<file path="config.mk">
export PLATFORM = ihp-sg13g2
export DESIGN_NAME = mem_responder_flat
export DESIGN_NICKNAME = d
export VERILOG_FILES = /design/src/rtl/mem_pkg.sv /design/src/rtl/mem_responder_if.sv /design/src/rtl/mem_array.sv /design/src/rtl/mem_responder.sv /design/src/flat_wrapper.sv
export SDC_FILE = /design/constraint.sdc
export NUM_CORES = 2
export LEC_CHECK = 0
export BUFFER_PORTS_ARGS = -buffer_cell sg13g2_buf_2
export CORE_MARGIN = 20
export CORE_UTILIZATION = 60
export CTS_BUF_LIST = sg13g2_buf_4
export DETAILED_ROUTE_END_ITERATION = 7
export PLACE_DENSITY = 0.79
export SLEW_MARGIN = 10
export SYNTH_ARGS = -nofsm -noshare
export SYNTH_HDL_FRONTEND = slang
export SYNTH_SLANG_ARGS = --single-unit
</file>
<file path="constraint.sdc">
create_clock -name clock -period 2.2 [get_ports clock]
set_clock_uncertainty 0.1 [all_clocks]
set_input_delay 0.22 -clock clock [delete_from_list [all_inputs] [get_ports clock]]
set_output_delay 0.22 -clock clock [all_outputs]
set_load 0.01 [all_outputs]
</file>
<file path="src/rtl/mem_pkg.sv">
`default_nettype none
//------------------------------------------------------------------------------
// Module  : mem_pkg
// Purpose : Shared types and default constants for the memory responder.
//           Holds the responder state encoding and the default fill byte
//           and write-protect limit.
// Ports   : none (package)
// Macros  : none
// Revision: 1.0 - initial release
//------------------------------------------------------------------------------
package mem_pkg;

   // Responder phases: wipe the array, accept the program image, then serve
   // the controller. The encoding is fixed at 2 bits.
   typedef enum logic [1:0] {
      ST_CLEAR = 2'd0,
      ST_LOAD  = 2'd1,
      ST_SERVE = 2'd2
   } mem_state_t;

   // 8'hFF is a no-op opcode for the controller, so an early fetch is harmless.
   localparam logic [7:0] c_default_fill_byte = 8'hFF;

   // First writable address when write protection is compiled in.
   localparam logic [7:0] c_default_wp_limit = 8'h10;

endpackage : mem_pkg
`default_nettype wire

</file>
<file path="src/rtl/mem_responder_if.sv">
`default_nettype none
//------------------------------------------------------------------------------
// Module  : mem_responder_if
// Purpose : Bundles the controller memory bus and the program-load byte
//           stream that connect to the memory responder.
// Ports   : (interface signals)
//           address    controller access address
//           to_mem     controller write data
//           from_mem   read data returned to the controller
//           mem_clock  controller access strobe (level)
//           mem_write  write qualifier, sampled with the strobe edge
//           load_valid load byte present
//           load_data  load byte
//           load_last  final load byte (qualified by load_valid)
//           load_ready responder accepts a load byte this cycle
//           mem_ready  responder is serving controller accesses
//           wp_fault   sticky write-protect violation
//           Modports: master (controller/loader side), slave (responder).
// Macros  : none
// Revision: 1.0 - initial release
//------------------------------------------------------------------------------
interface mem_responder_if #(
   parameter int ADDR_W = 8,
   parameter int DATA_W = 8
) ();

   logic [ADDR_W-1:0] address;
   logic [DATA_W-1:0] to_mem;
   logic [DATA_W-1:0] from_mem;
   logic              mem_clock;
   logic              mem_write;
   logic              load_valid;
   logic [DATA_W-1:0] load_data;
   logic              load_last;
   logic              load_ready;
   logic              mem_ready;
   logic              wp_fault;

   modport master (
      output address,
      output to_mem,
      output mem_clock,
      output mem_write,
      output load_valid,
      output load_data,
      output load_last,
      input  from_mem,
      input  load_ready,
      input  mem_ready,
      input  wp_fault
   );

   modport slave (
      input  address,
      input  to_mem,
      input  mem_clock,
      input  mem_write,
      input  load_valid,
      input  load_data,
      input  load_last,
      output from_mem,
      output load_ready,
      output mem_ready,
      output wp_fault
   );

endinterface : mem_responder_if
`default_nettype wire

</file>
<file path="src/rtl/mem_array.sv">
`default_nettype none
//------------------------------------------------------------------------------
// Module  : mem_array
// Purpose : 2^ADDR_W x DATA_W storage with one synchronous write port and one
//           asynchronous (combinational) read port. Contents are not reset;
//           the owner is expected to initialise them.
// Ports   : clock    write clock (posedge)
//           i_we     write enable
//           i_waddr  write address
//           i_wdata  write data
//           i_raddr  read address
//           o_rdata  read data, combinational from i_raddr
// Macros  : none
// Revision: 1.0 - initial release
//------------------------------------------------------------------------------
module mem_array #(
   parameter int ADDR_W = 8,
   parameter int DATA_W = 8
) (
   input  wire              clock,
   input  wire              i_we,
   input  wire [ADDR_W-1:0] i_waddr,
   input  wire [DATA_W-1:0] i_wdata,
   input  wire [ADDR_W-1:0] i_raddr,
   output logic [DATA_W-1:0] o_rdata
);

   localparam int c_depth = 2 ** ADDR_W;

   logic [DATA_W-1:0] r_mem [c_depth];

   always_ff @(posedge clock) begin
      if (i_we) begin
         r_mem[i_waddr] <= i_wdata;
      end
   end

   // A write is visible on the read port from the cycle after its posedge.
   assign o_rdata = r_mem[i_raddr];

endmodule : mem_array
`default_nettype wire

</file>
<file path="src/rtl/mem_responder.sv">
`default_nettype none
//------------------------------------------------------------------------------
// Module  : mem_responder
// Purpose : Memory-side responder for the controller bus. After reset it
//           fills the whole array with FILL_BYTE, then accepts a program
//           image over the byte-stream load port, then serves controller
//           reads (asynchronous) and writes (one per rising strobe edge).
// Ports   : clock  system clock, all state updates on posedge
//           reset  synchronous active-high reset
//           bus    mem_responder_if.slave (controller bus + load stream)
// Macros  : MEM_WP_EN - when defined, controller writes below WP_LIMIT are
//           dropped and flag a sticky wp_fault; otherwise wp_fault is 0.
// Revision: 1.0 - initial release
//------------------------------------------------------------------------------
module mem_responder
   import mem_pkg::*;
#(
   parameter int                ADDR_W    = 8,
   parameter int                DATA_W    = 8,
   parameter logic [DATA_W-1:0] FILL_BYTE = DATA_W'(c_default_fill_byte),
   parameter logic [ADDR_W-1:0] WP_LIMIT  = ADDR_W'(c_default_wp_limit)
) (
   input  wire            clock,
   input  wire            reset,
   mem_responder_if.slave bus
);

   localparam logic [ADDR_W-1:0] c_last_addr = '1;

   mem_state_t        r_state;
   mem_state_t        w_next_state;
   logic [ADDR_W-1:0] r_fill_ptr;
   logic [ADDR_W-1:0] r_load_ptr;
   logic              r_strobe_q;

   logic              w_access;
   logic              w_below_limit;
   logic              w_wp_block;
   logic              w_wp_hit;
   logic              w_we;
   logic [ADDR_W-1:0] w_waddr;
   logic [DATA_W-1:0] w_wdata;
   logic [DATA_W-1:0] w_rdata;
   logic              w_load_ready;
   logic              w_mem_ready;

   // An access is the rising edge of the level strobe, so a strobe held high
   // for several cycles produces exactly one write.
   assign w_access      = bus.mem_clock & ~r_strobe_q;
   assign w_below_limit = (bus.address < WP_LIMIT);

`ifdef MEM_WP_EN
   logic r_wp_fault;

   assign w_wp_block = w_below_limit;

   always_ff @(posedge clock) begin
      if (reset) begin
         r_wp_fault <= 1'b0;
      end else if (w_wp_hit) begin
         r_wp_fault <= 1'b1;
      end
   end

   assign bus.wp_fault = r_wp_fault;
`else
   logic w_unused_wp;

   assign w_wp_block   = 1'b0;
   assign w_unused_wp  = w_below_limit | w_wp_hit;
   assign bus.wp_fault = 1'b0;
`endif

   //---------------------------------------------------------------------------
   // State register and pointers
   //---------------------------------------------------------------------------
   always_ff @(posedge clock) begin
      if (reset) begin
         r_state    <= ST_CLEAR;
         r_fill_ptr <= '0;
         r_load_ptr <= '0;
         r_strobe_q <= 1'b0;
      end else begin
         r_state <= w_next_state;
         case (r_state)
            ST_CLEAR: begin
               // Wraps back to 0 on the last fill write, leaving it clean.
               r_fill_ptr <= r_fill_ptr + 1'b1;
               r_load_ptr <= '0;
            end
            ST_LOAD: begin
               if (bus.load_valid) begin
                  r_load_ptr <= r_load_ptr + 1'b1;
               end
            end
            ST_SERVE: begin
               r_strobe_q <= bus.mem_clock;
            end
            default: begin
               r_strobe_q <= 1'b0;
            end
         endcase
      end
   end

   //---------------------------------------------------------------------------
   // Next state and write-port multiplexer
   //---------------------------------------------------------------------------
   always_comb begin
      w_next_state = r_state;
      w_we         = 1'b0;
      w_waddr      = r_fill_ptr;
      w_wdata      = FILL_BYTE;
      w_load_ready = 1'b0;
      w_mem_ready  = 1'b0;
      w_wp_hit     = 1'b0;

      case (r_state)
         ST_CLEAR: begin
            w_we = 1'b1;
            if (r_fill_ptr == c_last_addr) begin
               w_next_state = ST_LOAD;
            end
         end

         ST_LOAD: begin
            w_load_ready = 1'b1;
            w_waddr      = r_load_ptr;
            w_wdata      = bus.load_data;
            if (bus.load_valid) begin
               w_we = 1'b1;
               // Filling the top address ends the load without wrapping onto
               // address 0, whether or not load_last was flagged.
               if (bus.load_last || (r_load_ptr == c_last_addr)) begin
                  w_next_state = ST_SERVE;
               end
            end
         end

         ST_SERVE: begin
            w_mem_ready = 1'b1;
            w_waddr     = bus.address;
            w_wdata     = bus.to_mem;
            if (w_access && bus.mem_write) begin
               if (w_wp_block) begin
                  w_wp_hit = 1'b1;
               end else begin
                  w_we = 1'b1;
               end
            end
         end

         default: begin
            w_next_state = ST_CLEAR;
         end
      endcase
   end

   //---------------------------------------------------------------------------
   // Storage
   //---------------------------------------------------------------------------
   mem_array #(
      .ADDR_W (ADDR_W),
      .DATA_W (DATA_W)
   ) u_mem_array (
      .clock   (clock),
      .i_we    (w_we),
      .i_waddr (w_waddr),
      .i_wdata (w_wdata),
      .i_raddr (bus.address),
      .o_rdata (w_rdata)
   );

   // Until serving, the controller only ever sees the no-op fill byte.
   assign bus.from_mem   = (r_state == ST_SERVE) ? w_rdata : FILL_BYTE;
   assign bus.load_ready = w_load_ready;
   assign bus.mem_ready  = w_mem_ready;

endmodule : mem_responder
`default_nettype wire

</file>
<file path="src/flat_wrapper.sv">
// flat-port wrapper written by rule: the top's interface ports become plain ports
module mem_responder_flat import mem_pkg::*;
#(
   parameter int                ADDR_W    = 8,
   parameter int                DATA_W    = 8,
   parameter logic [DATA_W-1:0] FILL_BYTE = DATA_W'(c_default_fill_byte),
   parameter logic [ADDR_W-1:0] WP_LIMIT  = ADDR_W'(c_default_wp_limit)
)
  (clock, reset, bus_address, bus_to_mem, bus_mem_clock, bus_mem_write, bus_load_valid, bus_load_data, bus_load_last, bus_from_mem, bus_load_ready, bus_mem_ready, bus_wp_fault);
  mem_responder_if #(.ADDR_W(ADDR_W), .DATA_W(DATA_W)) bus_i ();
  input  wire clock;
  input  wire reset;
  input wire logic [$bits(bus_i.address)-1:0] bus_address;
  input wire logic [$bits(bus_i.to_mem)-1:0] bus_to_mem;
  input wire logic [$bits(bus_i.mem_clock)-1:0] bus_mem_clock;
  input wire logic [$bits(bus_i.mem_write)-1:0] bus_mem_write;
  input wire logic [$bits(bus_i.load_valid)-1:0] bus_load_valid;
  input wire logic [$bits(bus_i.load_data)-1:0] bus_load_data;
  input wire logic [$bits(bus_i.load_last)-1:0] bus_load_last;
  output wire logic [$bits(bus_i.from_mem)-1:0] bus_from_mem;
  output wire logic [$bits(bus_i.load_ready)-1:0] bus_load_ready;
  output wire logic [$bits(bus_i.mem_ready)-1:0] bus_mem_ready;
  output wire logic [$bits(bus_i.wp_fault)-1:0] bus_wp_fault;
  assign bus_i.address = bus_address;
  assign bus_i.to_mem = bus_to_mem;
  assign bus_i.mem_clock = bus_mem_clock;
  assign bus_i.mem_write = bus_mem_write;
  assign bus_i.load_valid = bus_load_valid;
  assign bus_i.load_data = bus_load_data;
  assign bus_i.load_last = bus_load_last;
  assign bus_from_mem = bus_i.from_mem;
  assign bus_load_ready = bus_i.load_ready;
  assign bus_mem_ready = bus_i.mem_ready;
  assign bus_wp_fault = bus_i.wp_fault;
  mem_responder #(.ADDR_W(ADDR_W), .DATA_W(DATA_W), .FILL_BYTE(FILL_BYTE), .WP_LIMIT(WP_LIMIT)) u_core (.clock(clock), .reset(reset), .bus(bus_i));
endmodule
</file>
# After elaboration in Yosys (flattened, before gate mapping)
# Memories as Yosys holds them, arrays and structs flattened.
# Cells that the tools add are included.
# Widths: inputs -> output; s select.
# word_totals
regBits	19
ramBits	2048
out_inout_bits	11
memories	1
# memory_table
name	words	width	rd	rd_clocked_by_memory_dff	wr	line	source
u_core.u_mem_array.r_mem	256	8	1	0	1	mem_array.sv:30	logic [DATA_W-1:0] r_mem [c_depth];
# classes
n_addsub	2
eq_ne	7
n_mux	17
n_bitwise	3
reduce_logical	7
# op_table
cell	count
$pmux 8 s2	3
$add 8x1->8 const B	2
$eq 8x8->1 const B	2
$mux 8	2
$mux 1	6
$mux 2	3
$pmux 2 s3	1
$ne 2x1->1 const B	2
$reduce_and 4->1	1
$pmux 1 s3	1
$eq 2x1->1 const B	1
$eq 2x2->1 const B	1
$logic_not 2->1	1
$ne 2x2->1 const B	1
$not 1->1	2
$pmux 1 s2	1
$reduce_and 2->1	1
$reduce_bool 2->1	1
$reduce_or 2->1	1
$and 1x1->1	1
$logic_and 1x1->1	1
$logic_or 1x1->1	1

# Longest topological paths before layout
# logic_depth
depth_word	7
depth_mapped	14
mapped_depth_nobuf	8

# Hierarchy
# From an unflattened synthesis, not the netlist that was laid out.
# unflattened
cells_unflattened	6501
area_unflattened_um2	181272.7
# modules_own_cells
mod	n_inst	cells_per_inst	area_each_um2	seq_area_each_um2
mem_array	1	6308	178649.6	100329.1
mem_responder	1	193	2623.1	930.8

# Worst setup path after synthesis
# OpenSTA, ideal clock, no wires.
# synth_path
path_kind	input port to output port
startpoint	in bus_address[2]
endpoint	out bus_from_mem[6]
arrival_time_ns	1.403
required_ns	1.880
path_slack_ns	0.477
cell_stages	10
path_cell_list	buf_4 > buf_8 > buf_8 > buf_4 > mux4_1 > a22oi_1 > a21oi_1 > nor4_1 > nand3_1 > and3_1
# synth_between
elab_chain_len	2
# synth_lines
element	line	source
from (decl)	flat_wrapper.sv:13	input wire logic [$bits(bus_i.address)-1:0] bus_address;
$mem_v2 256x8	n/a	
$mux 8	mem_responder.sv:175	assign bus.from_mem = (r_state == ST_SERVE) ? w_rdata : FILL_BYTE;
to (decl)	flat_wrapper.sv:20	output wire logic [$bits(bus_i.from_mem)-1:0] bus_from_mem;
# No other way between the ends.

# Final worst setup path
# layout_path
startpoint	in bus_address[2]
endpoint	out bus_from_mem[7]
# The elaborated chain is that of the path after synthesis.

==> impl_metrics.yaml <==
drt:
  viasPerCell: 6.22
  drt-initial-drc-count: 4231
  num_vias: 62700
  wl_um: 393000
  drc: 0
  antenna_left: 0
  drt-pass1-iter-count: 5
  routedWlPerCell_um: 39.0
pwr:
  clockPowerShare_pct: 23.9
  internal_power_mw: 62.0
  switching_share_pct: 15.8
  p_leak_nw: 6830
  irDropWorstVdd_mv: 8.05
  pwr-share-comb_pct: 5.4
  pwr-share-seq_pct: 70.7
  total_power_mw: 73.6
  switchingPower_mw: 11.6
  power_density_nw_per_um2: 340
timing:
  final.period_utilization_pct: 129
  finalHoldViolations: 0
  setup_viol: 255
  slew_headroom_pct: 80.3
  fin_hold_ws_ns: 0.219
  worst_slack_ns: -0.640
  drv_fanout: 1
  slew_violations: 0
  worstMarginPinSlew_ns: 0.494
  min_period_ns: 2.84
  clock.fmax_mhz: 352
  rsz0062_at_grt: "true"
worst_setup_path:
  endpoint: "bus_from_mem[7]"
  startpoint_type: "primary input"
  cp_common_cell: "buf_2"
  required_ns: 1.88
  worstSetupPathType: "in2out"
  crit_path_max_incr_delay_ns: 0.33
  startpoint: "bus_address[2]"
  worst-endpoint-arrival_ns: 2.52
  critPathSlowestCell: "a221oi_1"
  r2r_end: "u_core.u_mem_array.r_mem[213][0]"
  cp_max_fo: 8
  reg2reg_slack_ns: -0.05
  path_cells: "buf_2 -> buf_8 -> buf_2 -> buf_8 -> buf_2 -> buf_1 -> mux4_1 -> a22oi_1 -> nand4_1 -> nand4_1 -> nand2_1 -> o21ai_1 -> a221oi_1 -> buf_4 -> buf_2"
  critPathCaptureType: "primary output"
  cp.depth: 15
  reg2reg_depth: 17
  r2r-start: "u_core.r_state[0]"
  cpLargestDelayFamily: "buffers and inverters"
  cp.buffers_inverters: 8
die:
  tap_cells: 0
  core_um2: 299000
  dieArea_um2: 349000
  num_rows: 144
  initial_core_util_pct: 60.8
  die_w_um: 591
  die_h_um: 591
  ios: 41
synth:
  synth-seq-cells: 2067
  ys_seq_area_share_pct: 55.7
  synth_top_area_cell: "dfrbpq_1"
  synth_cell_type_count: 41
  synth_top_area_share_pct: 55.7
  ys_warn_count: 1
  syn-mean-instance-area_um2: 28.0
  syn_area_um2: 182000
  synth_area_leaders: "dfrbpq_1 (56%), mux2_1 (21%), mux4_1 (11%)"
  postSynthCellCount: 6504
global_routing:
  grt_max_degree: 17
  grt.total_usage_pct: 13.9
  grt_antenna_before_repair: 2
  overflow: 0
  grt_pass1_wl_um: 559000
  grt_pass1_vias: 66100
min_path:
  hold_path.class: "reg2reg"
clocking:
  insertion_delay_ns: 0.74
  htreeDepth: 6
  path_clk_slew_ns: 0.04
  cts_tree: "done"
  cts_buffers: 438
  clockBufferDepth: 4
  clock_sinks: 2067
  cts-root-buf: "buf_4"
cells_and_area:
  syn2layout_area_growth_pct: 19.0
  final_area_um2: 216000
  nets: 9888
  layout_commonest_cell: "mux2_1"
  fillers: 11600
  final_cell_mix: "mux2_1 (2118), tiehi (2067), dfrbpq_1 (2051)"
  diodes: 0
  fin_cells: 10100
  drive_above_1_share_pct: 18.8
placement:
  hpwlAfterDp_um: 298000
  post_dp_cell_area_um2: 205000
  dp_cells: 9291
  portBuffers: 39
  gp_congestion: 0.538
  post-place-ws_ns: -0.919
status:
  failed_checks: "fanout limit, setup timing"
  status: "finished with violations"
run:
  drv_cap: 0
stage by stage:
step	TNS (ns)	util, %
finish	-8.06	72.3
global route	-102.75	72.3
CTS	-64.94	71.7
global placement	-300.85	68.6
floorplan	0	-
detailed placement	-678.11	68.6
state kept, by name (all words and copies together) (netlist names):
| signal | flops |
|---|---|
| u_core.u_mem_array.r_mem | 2048 |
| u_core.r_fill_ptr | 8 |
| u_core.r_load_ptr | 8 |
| u_core.r_state | 2 |
| u_core.r_strobe_q | 1 |
how the worst min path moves through the flow:
stage                                                start                               end  depth (start not counted)
after floorplan           u_core.u_mem_array.r_mem[198][1]  u_core.u_mem_array.r_mem[198][1]                          1
after global placement    u_core.u_mem_array.r_mem[190][5]  u_core.u_mem_array.r_mem[190][5]                          1
after detailed placement  u_core.u_mem_array.r_mem[206][1]  u_core.u_mem_array.r_mem[206][1]                          1
after CTS                                    bus_to_mem[3]  u_core.u_mem_array.r_mem[207][3]                          6
after global routing                         bus_to_mem[3]  u_core.u_mem_array.r_mem[213][3]                          6
final                      u_core.u_mem_array.r_mem[85][1]   u_core.u_mem_array.r_mem[85][1]                          1
metal layers:
metal | GRT usage [%] | vias to the layer above | wire length, µm
Metal4 | 1.30 | 70 | 20800
Metal3 | 22.8 | 1980 | 174000
Metal5 | 0.0191 | - | 583
Metal1 | - | 30800 | -
Metal2 | 32.7 | 29800 | 197000
cells in the mapped netlist (all sizes together):
cell type / n
nand3b: 6
xnor2: 5
a21o: 4
mux4: 509
or2: 13
buf: 815
a21oi: 89
dfrbpq: 2067
and3: 8
and2: 23
nor2: 112
nand2b: 42
nor2b: 78
tiehi: 1
xor2: 3
nand3: 39
and4: 4
mux2: 2123
nor3: 19
tielo: 1
or4: 3
a221oi: 17
o21ai: 39
or3: 4
a22oi: 190
nor4: 19
nand2: 225
inv: 29
nand4: 17
timing repair:
action / in CTS / in global routing
pin swaps: 44 / 54
setup buffers: 40 / 65
hold buffers: 30 / 0
resized for setup: 71 / 164
endpoints found under the setup margin: 626 / 1821
endpoints found under the hold margin: 389 / 0
power groups by stage:
stage	clock [mW]	combinational, mW	sequential, mW
finish	17.6	3.96	52.0
global route	18.9	4.17	52.0
CTS	17.3	3.81	52.0
detailed placement	0	3.74	52.7
global placement	0	3.71	52.7
floorplan	0	2.67	52.6
final cells by class:
cell class                 instances  area (µm²)  share of cell area, %
clock buffer                     465        6750                   3.12
clock inverter                   192        1170                  0.541
inverter                          29         167                 0.0771
multi-input combinational       3591       67900                   31.4
sequential                      2067      101000                   46.8
tie                             2068       15000                   6.93
timing repair buffer            1663       24200                   11.2
worst reg2reg max path, stage delays in order, from the launching register on:
cell	delay (ns)
dfrbpq_2	0.21
buf_2	0.09
buf_8	0.08
buf_16	0.07
buf_8	0.08
buf_16	0.07
mux2_1	0.15
nor2_2	0.05
a21oi_2	0.20
nand2_2	0.12
buf_8	0.12
buf_1	0.10
nor2_2	0.09
buf_8	0.11
buf_2	0.14
nand2_1	0.08
buf_4	0.13
mux2_1	0.15
cells by family after synthesis:
kind of cell	after synthesis	synth area share [%]
mux	2632	31.8
flops	2067	55.7
buf+inv	844	7.18
simple gates	612	3.30
compound gates	339	1.95
xor+xnor	8	0.0638
other cells	2	0.00798
Note: power is estimated with default switching activity, not from simulation.
